$ cat src/rtl/nios1_pio_pkg.sv
// rtl/nios1_pio_pkg.sv - shared register map and address type for the LED output PIO
package nios1_pio_pkg;

   typedef logic [1:0] pio_addr_t;

   localparam pio_addr_t ADDR_DATA  = 2'd0;
   localparam pio_addr_t ADDR_SET   = 2'd1;
   localparam pio_addr_t ADDR_CLR   = 2'd2;
   localparam pio_addr_t ADDR_BLINK = 2'd3;

endpackage

$ cat src/rtl/nios1_blink_prescaler.sv
// rtl/nios1_blink_prescaler.sv - blink half-period counter and phase flop (used when NIOS1_PIO_LED_BLINK_EN is defined)
module nios1_blink_prescaler #(
   parameter int DIV = 25000000
) (
   input  logic clk,
   input  logic reset,
   input  logic clear,
   output logic phase,
   output logic wrap
);

   localparam int CW = $clog2(DIV + 1);

   logic [CW-1:0] count;

   // Terminal count; the top uses it to build the next phase value for out_port.
   assign wrap = (count == CW'(DIV - 1));

   // Count 0..DIV-1 and toggle phase on wrap; a clear beats the wrap.
   always_ff @(posedge clk) begin
      if (reset) begin
         count <= '0;
         phase <= 1'b0;
      end else if (clear) begin
         count <= '0;
         phase <= 1'b0;
      end else if (wrap) begin
         count <= '0;
         phase <= ~phase;
      end else begin
         count <= count + 1'b1;
      end
   end

endmodule

$ cat src/rtl/nios1_pio_led.sv
// rtl/nios1_pio_led.sv - Avalon-MM LED output PIO with set/clear and optional blink (NIOS1_PIO_LED_BLINK_EN)
module nios1_pio_led
   import nios1_pio_pkg::*;
#(
   parameter int          WIDTH       = 18,
   parameter logic [31:0] RESET_VALUE = 32'd0,
   parameter int          BLINK_DIV   = 25000000
) (
   input  logic             clk,
   input  logic             reset,
   input  logic [1:0]       address,
   input  logic             chipselect,
   input  logic             write_n,
   input  logic [31:0]      writedata,
   output logic [31:0]      readdata,
   output logic [WIDTH-1:0] out_port
);

   localparam logic [WIDTH-1:0] RST_VAL = RESET_VALUE[WIDTH-1:0];

   pio_addr_t        addr;
   logic             wr;
   logic [WIDTH-1:0] wd;
   logic [WIDTH-1:0] data_reg;
   logic [WIDTH-1:0] data_next;
   logic [WIDTH-1:0] mask_reg;
   logic [WIDTH-1:0] mask_next;
   logic             phase_next;
   logic             unused_wd_bits;

   assign addr           = address;
   assign wr             = chipselect & ~write_n;
   assign wd             = writedata[WIDTH-1:0];
   assign unused_wd_bits = ^writedata;

   // Next data value from the write decode; SET/CLEAR are read-modify-write in one cycle.
   always_comb begin
      data_next = data_reg;
      if (wr) begin
         case (addr)
            ADDR_DATA: data_next = wd;
            ADDR_SET:  data_next = data_reg | wd;
            ADDR_CLR:  data_next = data_reg & ~wd;
            default:   data_next = data_reg;
         endcase
      end
   end

`ifdef NIOS1_PIO_LED_BLINK_EN
   logic blink_wr;
   logic phase;
   logic wrap;

   assign blink_wr   = wr && (addr == ADDR_BLINK);
   assign mask_next  = blink_wr ? wd : mask_reg;
   // A blink write restarts the pattern in phase 0, even on the wrap cycle.
   assign phase_next = ~blink_wr & (phase ^ wrap);

   // Blink mask register.
   always_ff @(posedge clk) begin
      if (reset) begin
         mask_reg <= '0;
      end else begin
         mask_reg <= mask_next;
      end
   end

   nios1_blink_prescaler #(
      .DIV (BLINK_DIV)
   ) u_prescaler (
      .clk   (clk),
      .reset (reset),
      .clear (blink_wr),
      .phase (phase),
      .wrap  (wrap)
   );
`else
   assign mask_reg   = '0;
   assign mask_next  = '0;
   assign phase_next = 1'b0;
`endif

   // Data register, and LED drive built from next-state values so a write shows on the same edge.
   always_ff @(posedge clk) begin
      if (reset) begin
         data_reg <= RST_VAL;
         out_port <= RST_VAL;
      end else begin
         data_reg <= data_next;
         out_port <= data_next ^ (mask_next & {WIDTH{phase_next}});
      end
   end

   // Read mux registered every edge from current (pre-write) register values.
   always_ff @(posedge clk) begin
      if (reset) begin
         readdata <= 32'd0;
      end else begin
         case (addr)
            ADDR_DATA:  readdata <= 32'(data_reg);
            ADDR_BLINK: readdata <= 32'(mask_reg);
            default:    readdata <= 32'd0;
         endcase
      end
   end

endmodule
$ cat config.mk
export PLATFORM = asap7
export DESIGN_NAME = nios1_pio_led
export DESIGN_NICKNAME = d
export VERILOG_FILES = /design/src/rtl/nios1_pio_pkg.sv /design/src/rtl/nios1_blink_prescaler.sv /design/src/rtl/nios1_pio_led.sv
export SDC_FILE = /design/constraint.sdc
export NUM_CORES = 1
export LEC_CHECK = 0
export BUFFER_PORTS_ARGS = -buffer_cell BUFx2_ASAP7_75t_R
export CAP_MARGIN = 20
export CORE_MARGIN = 1
export CORE_UTILIZATION = 25
export CORNER = TC
export DETAILED_ROUTE_END_ITERATION = 10
export PLACE_DENSITY_LB_ADDON = 0.08
export SLEW_MARGIN = 10
export SYNTH_ARGS = -nofsm -noshare
export SYNTH_HDL_FRONTEND = slang
export SYNTH_SLANG_ARGS = --single-unit
$ cat constraint.sdc
# times in ps, capacitances in fF
create_clock -name clk -period 310 [get_ports clk]
set_clock_uncertainty 10 [all_clocks]
set_input_delay 62 -clock clk [delete_from_list [all_inputs] [get_ports clk]]
set_output_delay 62 -clock clk [all_outputs]
set_load 1 [all_outputs]
Word-level counts from Yosys, hierarchy flattened
Index checks and enable logic that the tools add are counted.
{"block": "word_totals", "ff_bits": 50, "latch_bits": 0, "mem_bits_rw": 0, "romBits": 0, "out_inout_bits": 50, "elab_cells": 16, "n_memories": 0}
{"block": "op_classes", "add_sub_neg": 0, "multipliers": 0, "div": 0, "magnitude_cmp": 0, "eq_ne": 2, "shift": 0, "mux": 1, "n_bitwise": 6, "reduce_logical": 4}
{"operator": "18-bit one-hot mux with 3 select lines", "count": 1}
{"operator": "18-bit bitwise AND", "count": 1}
{"operator": "18-bit NOT", "count": 1}
{"operator": "18-bit bitwise OR", "count": 1}
{"operator": "3-bit nonzero test", "count": 1}
{"operator": "2-bit by 1-bit == test with 1-bit output, second input constant", "count": 1}
{"operator": "2-bit == test, second input constant", "count": 1}
{"operator": "2-bit logical NOT", "count": 1}
{"operator": "1-bit NOT", "count": 2}
{"operator": "2-bit AND reduction", "count": 1}
{"operator": "2-bit OR reduction", "count": 1}
{"operator": "1-bit bitwise AND", "count": 1}

Depth between registers and ports, before layout
Gate-level depths: netlist of the first run.
{"block": "depth", "depth_word": 3, "ltp_mapped": 5}

Least setup slack after synthesis of the first run
Ideal clock, no wire load.
{"block": "synth_timing", "path_kind": "input to register", "start": "input chipselect", "end": "register out_port[0]", "t_arrival_ps": 175.5, "slack_ps": 104.3, "stages": 5, "n_path_buf": 2, "cell_sequence": "BUFx6f > INVx2 > OA31x2 > BUFx6f > AO221x2"}
{"block": "synth_between", "elab_chain_len": 2}
{"element": "start: declaration", "line_no": "nios1_pio_led.sv:12", "text": "input logic chipselect,"}
{"element": "1-bit bitwise AND", "line_no": "nios1_pio_led.sv:32", "text": "assign wr = chipselect & ~write_n;"}
{"element": "2-bit AND reduction (no source line)"}
{"element": "end signal: assignment", "line_no": "nios1_pio_led.sv:90", "text": "out_port <= data_next ^ (mask_next & {WIDTH{phase_next}});"}
{"element": "end: declaration", "line_no": "nios1_pio_led.sv:16", "text": "output logic [WIDTH-1:0] out_port"}
Every way passes these cells.
A chain may end at the register's enable or synchronous reset.

Worst setup path in the final report of the first run
{"block": "layout_timing", "start": "register out_port[1]", "end": "output out_port[1]"}
No word-level cell between the ends.

==> results of run 1 <==
==> worst max-delay path, delay by kind of cell, from the launching register on <==
family | cells | cell delay, ps
buf+inv | 2 | 43
flops | 1 | 68
==> synthesized netlist by cell type <==
cell	count	area, sq um
AND2x4	2	0.292
AND4x1	18	1.84
AO221x2	18	2.89
BUFx2	17	1.24
BUFx3	2	0.175
BUFx4f	1	0.117
BUFx6f	2	0.292
DFFHQNx1	36	10.5
INVx1	38	1.66
INVx2	1	0.0583
NOR2x1	36	3.15
NOR2x2	1	0.146
OA31x2	1	0.219
OR3x1	1	0.0875
TIELOx1	1	0.0437
XOR2x1	1	0.175
==> power groups by stage <==
stage	Combinational (mW)	Sequential, mW	Clock, mW
2_1_floorplan	0.0236	0.152	0
3_3_place_gp	0.0337	0.153	0
3_5_place_dp	0.0335	0.153	0
4_1_cts	0.0336	0.146	0.0760
5_1_grt	0.0355	0.147	0.0789
6_report	0.0332	0.146	0.0732
==> per-stage QoR <==
step | hold WS [ps] | setup slack [ps] | util [%] | instances
after detailed placement | 50.6 | 70.4 | 31.3 | 298
after floorplan | 48.2 | 104 | - | 189
after global placement | 50.8 | 70.0 | 31.3 | 298
after global routing | 26.7 | 66.5 | 32.0 | 305
final | 30.4 | 75.7 | 32.0 | 305
after CTS | 27.7 | 73.0 | 32.0 | 305
==> sequential cells by signal, indices dropped and copies added (netlist names) <==
register / count
out_port: 18
readdata: 18
==> logic make-up (layout without fill, tap and decap cells) <==
| logic type | count (synthesis) | count (layout) |
|---|---|---|
| simple gates | 58 | 58 |
| buf+inv | 61 | 107 |
| flops | 36 | 36 |
| other cells | 1 | 14 |
| xor+xnor | 1 | 1 |
| compound gates | 19 | 19 |
==> layout make-up <==
type                            count  area (sq um)
Fill cell                         473          61.1
Multi-Input combinational cell     78          8.79
Clock buffer                        7         0.598
Timing Repair Buffer               61          4.48
Tap cell                           70          2.04
Tie cell                           14         0.612
Sequential cell                    36          10.5
Inverter                           39          1.72
==> metal layers <==
layer	up-vias	track usage (%)	share of wire, %
M7	-	0	0
M6	0	0	0
M5	0	2.03	6.0
M4	43	2.97	11
M3	109	7.84	39
M2	827	10.5	43
M1	660	-	-
==> path summary, 6_finish.rpt <==
kind / end / slack [ps] / cells past startpoint
worst min-delay path: out_port[8] / 30 / 3
worst max-delay path: out_port[1] / 76 / 2
worst min register to register: readdata[14] / 46 / 1
worst max register to register: out_port[1] / 169 / 2
==> reports/metrics.csv, run 1 <==
metric,value,unit
area of the core,89.8,sq um
DR iter-0 viols,22,
post-detailed-routing wire length,520,um
Resized Gates After CTS,0,
height of the die,11.6,um
simple-gate share of the synthesized area,24.1,%
Pleak,23.4,nW
post-synthesis cell count,176,
cell area reported after detailed placement,28.1,sq um
Antenna Cells,0,
"most common cell after layout, fill and taps aside",BUFx2,
sw frac,26.7,%
peak fanout along the critical path,3,
synthesized flop and latch total,36,
number of optimization iterations in the first detailed-route pass,4,
kind of start point of the critical path,flop,
RSZ-0062 raised after global routing,no,
launching point of the worst reg2reg path,out_port[1],
WP data arrival,162,ps
setup TNS,0,ps
largest net degree at the start of global routing,19,
transition time at the pin with the least slew margin,131,ps
Detailed Place HPWL,360,um
final non-filler cell area,28.7,sq um
Total Power,0.253,mW
library cell used as clock root buffer,BUFx2,
Via-to-Cell Ratio,5.37,
highest-count cells in the layout ignoring fill and taps,"64 x BUFx2, 38 x INVx1, 36 x NOR2x1, 36 x DFFHQNx1",
required time of the critical path,238,ps
mapped cell area,22.9,sq um
hold wc startpoint,writedata[8],
number of primary I/O pins,88,
worst vdd ir,2.01,mV
Clock power frac,28.9,%
DIE AREA,134,sq um
Worst-path clk slew,34,ps
start point of the critical path,out_port[1],
clock tree from TritonCTS,done,
sequential fraction of the synthesis area,45.9,%
number of setup violations in the final report,0,
outcome,"finished, final reports clean",
all-layer global routing usage,4.69,%
# clock sinks,36,
clock latency on the worst-skew pair,51,ps
number of distinct library cells after synthesis,16,
type of the tightest min-delay check,in2reg,
f_max,4.27,GHz
combinational family with the most area after synthesis,simple AND/OR/NAND/NOR gates,
average wire length per cell after detail routing,1.70,um
Int Pwr,0.185,mW
slowest cell on the critical path,DFFHQNx1,
Slew Limit Fails,0,
max-cap viol count,0,
post-CTS setup buffers,0,
"Cell Chain, Critical Path",INVx1 > BUFx2,
switching power of the nets,0.0675,mW
total number of H-tree levels,2,
remaining global-route overflow,0,
Hold Buf Count CTS,0,
total CTS buffers,5,
count of nets left with antenna violations after detail routing,0,
I/O Buffers,59,
combinational share of power,13.1,%
total DRC errors in the routed layout,0,
M3 Routed Length,204,um
routed wl M4,58,um
via count of the routed design,1639,
Area growth syn-to-layout,25.6,%
share of the clock period used by the worst path,75.6,%
nets,273,
final hold violations,0,
average size of a mapped cell,0.130,sq um
largest incremental delay on the critical path,68,ps
Rows,35,
"post-synthesis share of cell area spent on full adders, half adders and majority gates",0,%
initial core utilization,25.5,%
yosys synthesis warning count,1,
critical setup path kind,reg2out,
M2 Wirelength,225,um
power per cell area,8800,nW/um^2
global-route wire length before repair,788,um
fin crit period,234,ps
die width,11.6,um
fraction of final layout cells with drive strength greater than 1,38.7,%
final weighted congestion in routability-driven placement,0.498,
kind of end point of the critical path,output pin,
vias in the first global route,1638,
Max transition margin,59.0,%
sequential share of power,57.9,%
fraction of synthesized cell area in xor and xnor cells,0.765,%
CTS max path bufs,2,
"synthesized-area fraction occupied by ao, oa, aoi and oai cells",13.6,%
No activity file was read; power rests on OpenSTA's default activity.
==> inputs of run 2 (changes only) <==
ABC_AREA = 1   (was not set)
clock period = 230 ps   (was 310 ps; I/O delays follow)
==> run 2 against run 1 <==
Compared with the run above: clock power up 76%; critical path depth unchanged; register-to-register slack worse by 72 ps; worst setup slack worse by 60 ps; combinational power up 54%; design area up 8.5%; sequential share of layout area down 2.9 points; via count down 0.49%; global-route usage down 0.17 points; non-clock buffer count up 3; largest cell class unchanged.
==> reports/metrics.csv, run 2 <==
metric,value,unit,change
hold wc startpoint,writedata[4],,
end-of-flow core utilization,31.1,%,-0.92 points
kind of end point of the critical path,output pin,,
DR iter-0 viols,9,,-59%
DIE AREA,146,sq um,+9.4%
fin crit period,214,ps,
list of most frequent post-synthesis cells,"37 x INVx1, 36 x AOI21x1, 36 x DFFHQNx1",,
fraction of final layout cells with drive strength greater than 1,30.7,%,-8.0 points
all-layer global routing usage,4.52,%,-0.17 points
Via-to-Cell Ratio,4.93,,-8.3%
CTS max path bufs,2,,unchanged
count of nets left with antenna violations after detail routing,0,,unchanged
final non-filler cell area,31.2,sq um,+8.5%
area of the core,100,sq um,+12%
Slew Limit Fails,0,,unchanged
kind of start point of the critical path,flop,,
Critical R2R Capture,out_port[2],,
Rows,37,,+5.7%
Antenna Cells,0,,unchanged
final hold violations,0,,unchanged
final weighted congestion in routability-driven placement,0.509,,+2.3%
critical setup path kind,reg2out,,
Pleak,25.9,nW,+11%
number of setup violations in the final report,0,,unchanged
mapped cell area,25.5,sq um,+11%
setup slack of the most critical reg-to-reg path,97,ps,-72 ps
setup TNS,0,ps,unchanged
peak fanout along the critical path,2,,-1
total CTS buffers,5,,unchanged
clock tree from TritonCTS,done,,
largest net degree at the start of global routing,19,,unchanged
library cell used as clock root buffer,BUFx2,,
register cell area after layout,10.5,sq um,unchanged
leading cell types by total area after synthesis,"DFFHQNx1 41%, AOI21x1 16%, OAI21x1 8.2%",,
sequential fraction of the synthesis area,41.2,%,-4.7 points
type of the tightest min-delay check,in2reg,,
post-synthesis cell count,195,,+11%
launching point of the worst reg2reg path,out_port[2],,
die width,12.1,um,+4.6%
average wire length per cell after detail routing,1.60,um,-6.1%
f_max,4.66,GHz,
yosys synthesis warning count,1,,unchanged
max-cap viol count,0,,unchanged
cell taking the most area after synthesis,DFFHQNx1,,
remaining global-route overflow,0,,unchanged
fillers,511,,+8.0%
clock latency on the worst-skew pair,52,ps,about the same
Worst-path clk slew,35,ps,+2 ps
vias in the first global route,1588,,-3.1%
outcome,"finished, final reports clean",,
post-CTS setup buffers,0,,unchanged
RSZ-0062 raised after global routing,no,,
Area growth syn-to-layout,22.3,%,
Hold WS,4.69,ps,-25.7 ps
most used standard cell by instance count after synthesis,INVx1,,
total number of H-tree levels,2,,unchanged
Max transition margin,62.8,%,+3.8 points
cell area reported after detailed placement,30.3,sq um,+7.7%
worst vdd ir,2.86,mV,+43%
"number of placed instances, taps included",323,,+8.4%
Resized Gates After CTS,0,,unchanged
average size of a mapped cell,0.131,sq um,+0.61%
# clock sinks,36,,unchanged
Hold Buf Count CTS,0,,unchanged
area share of the largest cell type after synthesis,41.2,%,-4.7 points
number of distinct library cells after synthesis,16,,unchanged
height of the die,12.1,um,+4.6%
"most common cell after layout, fill and taps aside",BUFx2,,
top flop regs,"out_port x18, readdata x18",,
synthesized flop and latch total,36,,unchanged
highest-count cells in the layout ignoring fill and taps,"64 x BUFx2, 37 x INVx1, 36 x AOI21x1, 36 x DFFHQNx1",,
number of primary I/O pins,88,,unchanged
required time of the critical path,174,ps,-64 ps
"Primary FF master, synth",DFFHQNx1,,
nets,294,,+7.7%
via count of the routed design,1631,,-0.49%
initial core utilization,25.4,%,-0.057 points
share of the clock period used by the worst path,93.2,%,
I/O Buffers,59,,unchanged
Final Non-Filler Cells,331,,+8.5%
worst hold path cell count,3,,unchanged
Detailed Place HPWL,383,um,+6.3%
WP data arrival,158,ps,-4 ps
power per cell area,11900,nW/um^2,+35%
total DRC errors in the routed layout,0,,unchanged
end of the worst hold path,out_port[4],,
global-route wire length before repair,812,um,+3.0%
multi-input gate area in the final layout,10.4,sq um,+18%
number of optimization iterations in the first detailed-route pass,2,,-2
ys async rst share,0,%,unchanged
FF-to-FF path depth,3,,+1
post-detailed-routing wire length,530,um,+1.9%
transition time at the pin with the least slew margin,119,ps,-12.2 ps
-- run 2: cell count changes after synthesis, moves of 2 or more --
| cell | delta |
|---|---|
| AND4x1 | -18 |
| NOR2x1 | -18 |
| BUFx2 | -2 |
| NAND2x2 | +3 |
| AO221x2 | -18 |
| OAI21x1 | +18 |
| BUFx3 | -2 |
| AND2x4 | -2 |
| BUFx12f | +5 |
| NAND2x1 | +18 |
| AOI21x1 | +36 |
-- run 2: worst max-delay path by stage --
stage | start | to | slack, ps
detailed placement | address[0] | out_port[12] | 12
global route | out_port[17] | out_port[17] | 4
global placement | address[0] | out_port[17] | 12
floorplan | write_n | out_port[0] | 40
finish | out_port[2] | out_port[2] | 16
CTS | out_port[17] | out_port[17] | 10
-- run 2: worst max-delay path: stages (launching register included) --
cell and delay [ps]:
DFFHQNx1 62, INVx1 21, BUFx2 23
-- run 2: per-stage QoR --
stage | setup slack (ps) | power (mW)
after global routing | 3.72 | 0.384
final | 15.5 | 0.371
after global placement | 12.4 | 0.251
after floorplan | 40.5 | 0.241
after CTS | 9.78 | 0.377
after detailed placement | 11.7 | 0.251
-- run 2: layout make-up --
cell class / count / area share [%]
Sequential cell: 36 / 33.7
Multi-Input combinational cell: 96 / 33.2
Timing Repair Buffer: 64 / 15.8
Tap cell: 74 / 6.92
Inverter: 39 / 5.61
Clock buffer: 8 / 2.85
Tie cell: 14 / 1.96
-- run 2: power by group --
part           switching [mW]  internal (mW)  leakage [nW]  total [mW]
Sequential            0.00221          0.189          7.92       0.191
Combinational          0.0333         0.0177          16.9      0.0511
Clock                  0.0626         0.0663          1.09       0.129
-- run 2: logic make-up after synthesis --
| kind of cell | count (synthesis) | share of synthesized area, % |
|---|---|---|
| AO/OA/AOI/OAI | 54 | 24.7 |
| AND/OR/NAND/NOR | 42 | 16.0 |
| buffers and inverters | 62 | 18.0 |
| flip-flops | 36 | 41.2 |
| other | 1 | 0.172 |
-- run 2: routing by layer --
metal | global-route usage [%] | share of wire [%] | wire length (um) | vias to the layer above
M2 | 10.4 | 42 | 221 | 811
M1 | - | - | - | 685
M7 | 0 | 0 | 0 | -
M5 | 2.01 | 5.8 | 31 | 0
M6 | 0 | 0 | 0 | 0
M4 | 2.08 | 9.2 | 49 | 42
M3 | 7.92 | 43 | 228 | 93
==> inputs of run 3 (changes only) <==
SETUP_SLACK_MARGIN = 30.0   (was not set)
==> run 3 against run 2 <==
Compared with the run above: die area unchanged; utilization increased by 4.9 points; power increased by 4.0%; register-to-register slack got worse by 28 ps; global-route usage increased by 0.23 points; clock power about the same; flip-flop and latch count unchanged; fmax increased by 2.4%; via count increased by 13%; clock-buffer cell count unchanged.
==> reports/metrics.csv, run 3 (synthesis results as in run 2) <==
metric,value,unit,change
outcome,"finished, final reports clean",,
total DRC errors in the routed layout,0,,unchanged
total CTS buffers,5,,unchanged
Int Pwr,0.284,mW,+4.0%
nets,345,,+17%
vias in the first global route,1782,,+12%
height of the die,12.1,um,unchanged
Critical R2R Capture,out_port[5],,
RSZ-0062 raised after global routing,yes,,
"most common cell after layout, fill and taps aside",BUFx3,,
clock latency on the worst-skew pair,52,ps,about the same
library cell used as clock root buffer,BUFx2,,
number of optimization iterations in the first detailed-route pass,3,,+1
kind of end point of the critical path,output pin,,
start point of the critical path,out_port[5],,
switching power of the nets,0.102,mW,+4.0%
DR iter-0 viols,6,,-3
global-route wire length before repair,858,um,+5.7%
CTS max path bufs,2,,unchanged
DIE AREA,146,sq um,unchanged
count of nets left with antenna violations after detail routing,0,,unchanged
fin crit period,209,ps,-5.01 ps
kind of start point of the critical path,flop,,
power per cell area,10700,nW/um^2,-10%
Via-to-Cell Ratio,4.82,,-2.1%
post-detailed-routing wire length,562,um,+6.0%
clock tree from TritonCTS,done,,
Rows,37,,unchanged
fraction of final layout cells with drive strength greater than 1,44.5,%,+14 points
# clock sinks,36,,unchanged
FF-to-FF path depth,5,,+2
end-of-flow core utilization,36.0,%,+4.9 points
transition time at the pin with the least slew margin,120,ps,+1.24 ps
final hold violations,0,,unchanged
Antenna Cells,0,,unchanged
die width,12.1,um,unchanged
combinational share of power,16.9,%,+3.1 points
Max transition margin,62.5,%,-0.39 points
launching point of the worst reg2reg path,out_port[5],,
final weighted congestion in routability-driven placement,0.509,,unchanged
Slew Limit Fails,0,,unchanged
critical setup path kind,reg2out,,
initial core utilization,25.4,%,unchanged
share of the clock period used by the worst path,91.1,%,-2.2 points
M2 Wirelength,235,um,+6.3%
Clock power frac,33.7,%,-1.1 points
routed wl M4,41,um,-16%
f_max,4.77,GHz,+2.4%
number of setup violations in the final report,0,,unchanged
average wire length per cell after detail routing,1.47,um,-8.1%
via count of the routed design,1842,,+13%
required time of the critical path,174,ps,about the same
worst vdd ir,2.88,mV,+0.60%
all-layer global routing usage,4.75,%,+0.23 points
setup slack of the most critical reg-to-reg path,69,ps,-28 ps
remaining global-route overflow,0,,unchanged
number of primary I/O pins,88,,unchanged
setup TNS,0,ps,unchanged
M3 Routed Length,252,um,+11%
Worst-path clk slew,37,ps,+2 ps
Area growth syn-to-layout,41.7,%,
max-cap viol count,0,,unchanged
sw frac,26.5,%,about the same
area of the core,100,sq um,unchanged
sequential share of power,49.4,%,-2.1 points
highest-count cells in the layout ignoring fill and taps,"79 x BUFx3, 38 x BUFx2, 36 x AOI21x1, 36 x DFFHQNx1, 30 x INVx1",,
Detailed Place HPWL,383,um,unchanged
capture point of the critical path,out_port[5],,
Pleak,37.1,nW,+43%
WP data arrival,153,ps,-5 ps
largest net degree at the start of global routing,19,,unchanged
I/O Buffers,59,,unchanged
type of the tightest min-delay check,in2reg,,
top flop regs,"out_port x18, readdata x18",,
total number of H-tree levels,2,,unchanged
peak fanout along the critical path,2,,unchanged
[run 3: cell count changes in the layout (fill, tap and decap cells not counted)]
cell,before,now
BUFx2,64,38
BUFx3,2,79
INVx1,37,30
INVx2,1,8
[run 3: worst max-delay path: stages (launching register included)]
cell and delay (ps):
DFFHQNx1 62, INVx1 18, BUFx3 21
[run 3: power groups by stage]
| stage | clock network (mW) | logic [mW] | registers (mW) |
|---|---|---|---|
| after floorplan | 0 | 0.0417 | 0.199 |
| after global placement | 0 | 0.0516 | 0.199 |
| after detailed placement | 0 | 0.0517 | 0.199 |
| after CTS | 0.134 | 0.0611 | 0.191 |
| after global routing | 0.139 | 0.0689 | 0.191 |
| final | 0.130 | 0.0652 | 0.191 |
[run 3: worst min path at each step]
stage               cells past startpoint  slack [ps]          start           end
CTS                                     3           1  writedata[13]  out_port[13]
global route                            3         0.3   writedata[9]   out_port[9]
finish                                  3           3  writedata[15]  out_port[15]
detailed placement                      1          44   out_port[11]  readdata[11]
floorplan                               1          42   out_port[10]  readdata[10]
global placement                        1          43    out_port[4]   readdata[4]
[run 3: area by class of cell]
class / instances / area (sq um)
fill: 553 / 64.2
sequential: 36 / 10.5
multi-input combinational: 96 / 10.4
timing repair buffer: 115 / 9.75
tap: 74 / 2.16
inverter: 39 / 1.85
clock buffer: 8 / 0.889
tie: 14 / 0.612
[run 3: routing by layer]
layer	up-vias	GRT usage [%]	part of all wire [%]
M1	787	-	-
M2	922	10.6	42
M3	91	8.78	45
M4	42	2.03	7.3
M5	0	2.01	5.9
M6	0	0	0
M7	-	0	0
[run 3: stage by stage]
step	hold slack, ps	cells	total power [mW]	setup WS (ps)	area, sq um
floorplan	42.2	208	0.241	40.5	26.1
global placement	43.5	323	0.251	12.4	30.3
detailed placement	43.9	323	0.251	11.7	30.3
CTS	1.28	364	0.386	18.0	34.4
global route	0.286	382	0.398	11.8	36.1
finish	3.41	382	0.386	20.5	36.1
[run 3: repair_timing]
| action | CTS | global route |
|---|---|---|
| setup buffers | 33 | 16 |
| endpoints found under the hold margin | 0 | 2 |
| endpoints found under the setup margin | 19 | 29 |
| hold buffers | 0 | 2 |
| gates resized for setup | 25 | 10 |
